**config.mk**
```make
export PLATFORM = ihp-sg13g2
export DESIGN_NAME = sensor_scan_adc
export DESIGN_NICKNAME = d
export VERILOG_FILES = /design/src/rtl/sensor_scan_adc.sv
export SDC_FILE = /design/constraint.sdc
export NUM_CORES = 1
export LEC_CHECK = 0
export ABC_AREA = 1
export BUFFER_PORTS_ARGS = -buffer_cell sg13g2_buf_4
export CORE_MARGIN = 30
export CORE_UTILIZATION = 45
export DETAILED_ROUTE_END_ITERATION = 6
export GPL_ROUTABILITY_DRIVEN = 0
export GPL_TIMING_DRIVEN = 0
export PLACE_DENSITY = 0.75
export SLEW_MARGIN = 10
export SYNTH_ARGS = -nofsm -noshare
export SYNTH_HDL_FRONTEND = slang
export SYNTH_SLANG_ARGS = --single-unit
```
**constraint.sdc**
```tcl
create_clock -name clk -period 1.5 [get_ports clk]
set_input_delay 0.075 -clock clk [delete_from_list [all_inputs] [get_ports clk]]
set_output_delay 0.075 -clock clk [all_outputs]
set_load 0.02 [all_outputs]
```
**src/rtl/sensor_scan_adc.sv**
```systemverilog
// sensor_scan_adc: round-robin scanner for four sensor channels. For each
// channel it selects the external analog mux, waits for the mux to settle,
// reads one 8-bit sample from a serial ADC (SPI mode 0, MSB first), then
// presents the reading with its channel index and a one-cycle valid strobe.
// Build option: define SENSOR_SCAN_CHAN_MASK_EN to add chan_mask[3:0], which
// restricts the scan to the channels whose mask bit is set.
module sensor_scan_adc #(
    parameter int CLK_DIV = 2,
    parameter int SETTLE  = 4
) (
    input  logic       clk,
    input  logic       reset,
    input  logic       enable,
`ifdef SENSOR_SCAN_CHAN_MASK_EN
    input  logic [3:0] chan_mask,
`endif
    input  logic       adc_miso,
    output logic       adc_sclk,
    output logic       adc_cs_n,
    output logic [1:0] adc_ch,
    output logic [7:0] data_out,
    output logic [1:0] chan_out,
    output logic       sample_valid,
    output logic       busy
);

    // One counter serves both the settle wait and the sclk divider.
    localparam int CNT_MAX = (SETTLE > CLK_DIV) ? SETTLE : CLK_DIV;
    localparam int CNT_W   = $clog2(CNT_MAX + 1);
    localparam logic [CNT_W-1:0] SETTLE_LAST = CNT_W'(SETTLE - 1);
    localparam logic [CNT_W-1:0] DIV_LAST    = CNT_W'(CLK_DIV - 1);

    typedef enum logic [1:0] {
        ST_IDLE,
        ST_SETTLE,
        ST_SHIFT,
        ST_LATCH
    } state_t;

    state_t           state_q;
    logic [CNT_W-1:0] cnt_q;
    logic [3:0]       tog_q;
    logic [7:0]       shift_q;
    logic [1:0]       chan_q;
    logic             sclk_q;
    logic             cs_n_q;
    logic [1:0]       adc_ch_q;
    logic [7:0]       data_out_q;
    logic [1:0]       chan_out_q;
    logic             sample_valid_q;
    logic             busy_q;

    logic [3:0]       mask_w;
    logic [2:0]       idle_pick_d;
    logic [2:0]       next_pick_d;

`ifdef SENSOR_SCAN_CHAN_MASK_EN
    assign mask_w = chan_mask;
`else
    assign mask_w = 4'b1111;
`endif

    // Returns {found, index} of the first enabled channel at or after start,
    // searching round-robin. When nothing is enabled, index is start.
    function automatic logic [2:0] pick_chan(input logic [3:0] mask,
                                             input logic [1:0] start);
        logic [2:0] res;
        logic [1:0] c;
        res = {1'b0, start};
        for (int k = 3; k >= 0; k--) begin
            c = start + 2'(k);
            if (mask[c]) begin
                res = {1'b1, c};
            end
        end
        return res;
    endfunction

    // Channel choice when leaving IDLE (retained index) and after a LATCH.
    assign idle_pick_d = pick_chan(mask_w, chan_q);
    assign next_pick_d = pick_chan(mask_w, chan_q + 2'd1);

    // Scan FSM; every output is a register updated here.
    always_ff @(posedge clk or posedge reset) begin
        if (reset) begin
            state_q        <= ST_IDLE;
            cnt_q          <= '0;
            tog_q          <= '0;
            shift_q        <= '0;
            chan_q         <= '0;
            sclk_q         <= 1'b0;
            cs_n_q         <= 1'b1;
            adc_ch_q       <= '0;
            data_out_q     <= '0;
            chan_out_q     <= '0;
            sample_valid_q <= 1'b0;
            busy_q         <= 1'b0;
        end else begin
            sample_valid_q <= 1'b0;
            case (state_q)
                ST_IDLE: begin
                    sclk_q <= 1'b0;
                    cs_n_q <= 1'b1;
                    if (enable && idle_pick_d[2]) begin
                        chan_q   <= idle_pick_d[1:0];
                        adc_ch_q <= idle_pick_d[1:0];
                        cnt_q    <= '0;
                        busy_q   <= 1'b1;
                        state_q  <= ST_SETTLE;
                    end
                end
                ST_SETTLE: begin
                    if (cnt_q == SETTLE_LAST) begin
                        cnt_q   <= '0;
                        tog_q   <= '0;
                        sclk_q  <= 1'b0;
                        cs_n_q  <= 1'b0;
                        state_q <= ST_SHIFT;
                    end else begin
                        cnt_q <= cnt_q + 1'b1;
                    end
                end
                ST_SHIFT: begin
                    if (cnt_q == DIV_LAST) begin
                        cnt_q  <= '0;
                        sclk_q <= ~sclk_q;
                        tog_q  <= tog_q + 4'd1;
                        // Capture on the low-to-high sclk transition.
                        if (!sclk_q) begin
                            shift_q <= {shift_q[6:0], adc_miso};
                        end
                        // Sixteenth toggle is the falling edge after bit 0.
                        if (tog_q == 4'd15) begin
                            cs_n_q  <= 1'b1;
                            state_q <= ST_LATCH;
                        end
                    end else begin
                        cnt_q <= cnt_q + 1'b1;
                    end
                end
                ST_LATCH: begin
                    data_out_q     <= shift_q;
                    chan_out_q     <= chan_q;
                    sample_valid_q <= 1'b1;
                    chan_q         <= next_pick_d[1:0];
                    if (enable && next_pick_d[2]) begin
                        adc_ch_q <= next_pick_d[1:0];
                        cnt_q    <= '0;
                        state_q  <= ST_SETTLE;
                    end else begin
                        busy_q  <= 1'b0;
                        state_q <= ST_IDLE;
                    end
                end
                default: begin
                    state_q <= ST_IDLE;
                    busy_q  <= 1'b0;
                    cs_n_q  <= 1'b1;
                    sclk_q  <= 1'b0;
                end
            endcase
        end
    end

    assign adc_sclk     = sclk_q;
    assign adc_cs_n     = cs_n_q;
    assign adc_ch       = adc_ch_q;
    assign data_out     = data_out_q;
    assign chan_out     = chan_out_q;
    assign sample_valid = sample_valid_q;
    assign busy         = busy_q;

endmodule

```
==> results.md <==
- Outcome: completed
- Number of global-route vias before repair: between 1,000 and 1,500
- Grt total ovfl: 0
- CTS Sinks: 35
- Area contributors post-synth: dfrbpq_1 (63%), nand2_1 (9.0%), o21ai_1 (8.0%)
- #FFs+latches synth: 35
- Critical path fanouts, max: 8
- Initial Util: 0.468
- Largest net degree at the start of global routing: 9
- RSZ-0062 raised after global routing: false
- Worst R2R Start: cnt_q[0]
- Worst R2R Path Depth: 8
- Layout cell share with drive strength beyond 1: 0.194
- Clk Latency, worst-skew pair: 0.23 ns
- Die width: 138 um
- Total routed wirelength: roughly 4.6 mm
- CTS max path bufs: 2
- Slew @ Worst Pin: 0.240 ns
- Tcrit/Tclk final: 0.865
- Final ANT Viol Nets: 0
- CP arrival: 1.39 ns
- DR WL/cell: around 23 um
- Max-fanout violation count: 0
- I/O pins: 20
- LEAKAGE: 181 nW
- Minimum clock period: between 1 and 1.5 ns
- Port bufs: 19
- Final nets: 197
- VDD IR-drop max: 0.0111 V
- Syn Area/Cell: 17.7 um^2
- PnR Total Power: about 3.0 mW
- DR vias/cell: 5.70
- Tot GR Track Use: 0.0346
- Most frequent cell after synthesis: dfrbpq_1
- Critical path capture point type: register
- Clk_skew: between 0.007 and 0.008 ns
- Register area share after synthesis: 0.627
- Vias post-DR: 1,118
- Synth Net Count: roughly 160
- CTS clk-pin slew, worst paths: 0.04 ns
- Max-Cap Viols: 0
- Final hold viol count: 0
- Most frequent cells after synthesis: dfrbpq_1 (35), nand2_1 (34), o21ai_1 (24), inv_1 (20)
- Die H: 138 um
- Top FF cell, synth: dfrbpq_1
- Pre-Repair DR Iteration Count: 4
- Initial DRC Count: 66
- Worst Setup SP: cnt_q[0]
- Area growth from synthesis to layout: 18.0%
- Hold bufs inserted after CTS: 0
- Tapcells: 0
- Worst slew margin: 0.904
- Share of the synthesized area in the top cell type: 0.627
- Worst hold path class: in -> reg
- Clock buffer count from CTS: 9
- CP Class: reg -> reg
- Crit path capture: shift_q[7]
- Worst endpoint required time: 1.59 ns
- Mapped Cells: 155
- Postcts setup bufs: 0
- First-pass GRT wire length: 7.28 mm
- DRC: 0
- CP startpoint kind: register
- HPWL Detailed: 3.40 mm
- R2R Path End: shift_q[7]
- Fin. max-slew vios: 0
- Core area: 0.00584 mm^2
- Reg2Reg Setup Slack: 0.20 ns
- H-tree levels: 3
- CTS tree: built
- Std-Cell Rows: 20
- Antenna violations before repair: 0
- Distinct cell type count after synthesis: 21
- Ant diodes: 0
- Pwr dens: roughly 940 mW/mm^2
- Setup TNS: 0 ns
- Post-CTS resize count: 0
- Setup violations, final: 0
- Final hold slack: approximately 0.015 ns
- DIE AREA: 0.0190 mm^2
- Synthesized area: ~0.0027 mm^2
- Area leader, netlist: dfrbpq_1
- Root buffer cell: buf_4
- Filler Cells Inserted: 327
- Achievable Freq: between 700 and 800 MHz
- Synth warn: 1
-- metal layers --
layer | wire length, um | global-route usage
Metal5 | 0 | 0
Metal4 | 47 | 0
Metal3 | 2030 | 0.0576
Metal2 | 2490 | 0.0834
-- where the power goes --
part | total (mW) | internal (mW) | switching (mW)
logic | 0.763 | 0.340 | 0.423
registers | 1.82 | 1.69 | 0.134
clock network | 0.450 | 0.229 | 0.220
-- sequential cells by signal, indices dropped and copies added, names as in the netlist --
register,count
chan_q,2
sample_valid,1
adc_ch,2
data_out,8
adc_sclk,1
shift_q,8
chan_out,2
tog_q,4
cnt_q,3
state_q,2
adc_cs_n,1
busy,1
-- cell usage in the layout (no fill, tap or decap), drive strengths merged, types with 2 or more instances in the layout --
cell type	synthesis	routed
nor2	10	10
nor2b	5	5
xnor2	2	2
a21oi	7	7
nor3	2	2
nand3	3	3
mux2	3	3
o21ai	24	24
nand2	36	36
dfrbpq	35	35
inv	22	27
buf	3	39
-- worst min path at each step --
stage / depth (start not counted) / from / end
3_5_place_dp: 3 / adc_miso / shift_q[0]
2_1_floorplan: 2 / adc_miso / shift_q[0]
4_1_cts: 3 / adc_miso / shift_q[0]
6_report: 3 / adc_miso / shift_q[0]
3_3_place_gp: 3 / adc_miso / shift_q[0]
5_1_grt: 3 / adc_miso / shift_q[0]
-- worst max-delay path, stage by stage, from the launching register on --
cell and delay (ns):
dfrbpq_1 0.27, inv_4 0.04, nor3_2 0.14, nand2_2 0.10, nor2_2 0.18, buf_8 0.13
buf_1 0.19, nand2_2 0.07, o21ai_1 0.04
-- final cells by class --
cell class,count,area [um^2],share of cell area
Sequential cell,35,1710,0.531
Multi-Input combinational cell,95,851,0.264
Timing Repair Buffer,27,334,0.103
Clock buffer,9,131,0.0405
Inverter,22,131,0.0405
Buffer,3,39.9,0.0124
Clock inverter,5,27.2,0.00843
-- metrics by stage --
stage	cell area [um^2]	setup slack, ns	instances	util
floorplan	2740	0.583	155	-
global placement	3010	0.371	174	0.516
detailed placement	3070	0.208	182	0.525
CTS	3230	0.199	196	0.552
global route	3230	0.109	196	0.552
finish	3230	0.202	196	0.552
-- cells by family (layout without fill, tap and decap cells) --
family	after synthesis	after routing	synth area share
AO/OA/AOI/OAI	32	32	0.107
XOR/XNOR	3	3	0.0159
buffers and inverters	25	66	0.0623
flip-flops	35	35	0.627
multiplexers	3	3	0.0199
AND/OR/NAND/NOR	57	57	0.168
Power figures use the tool's default switching activity.
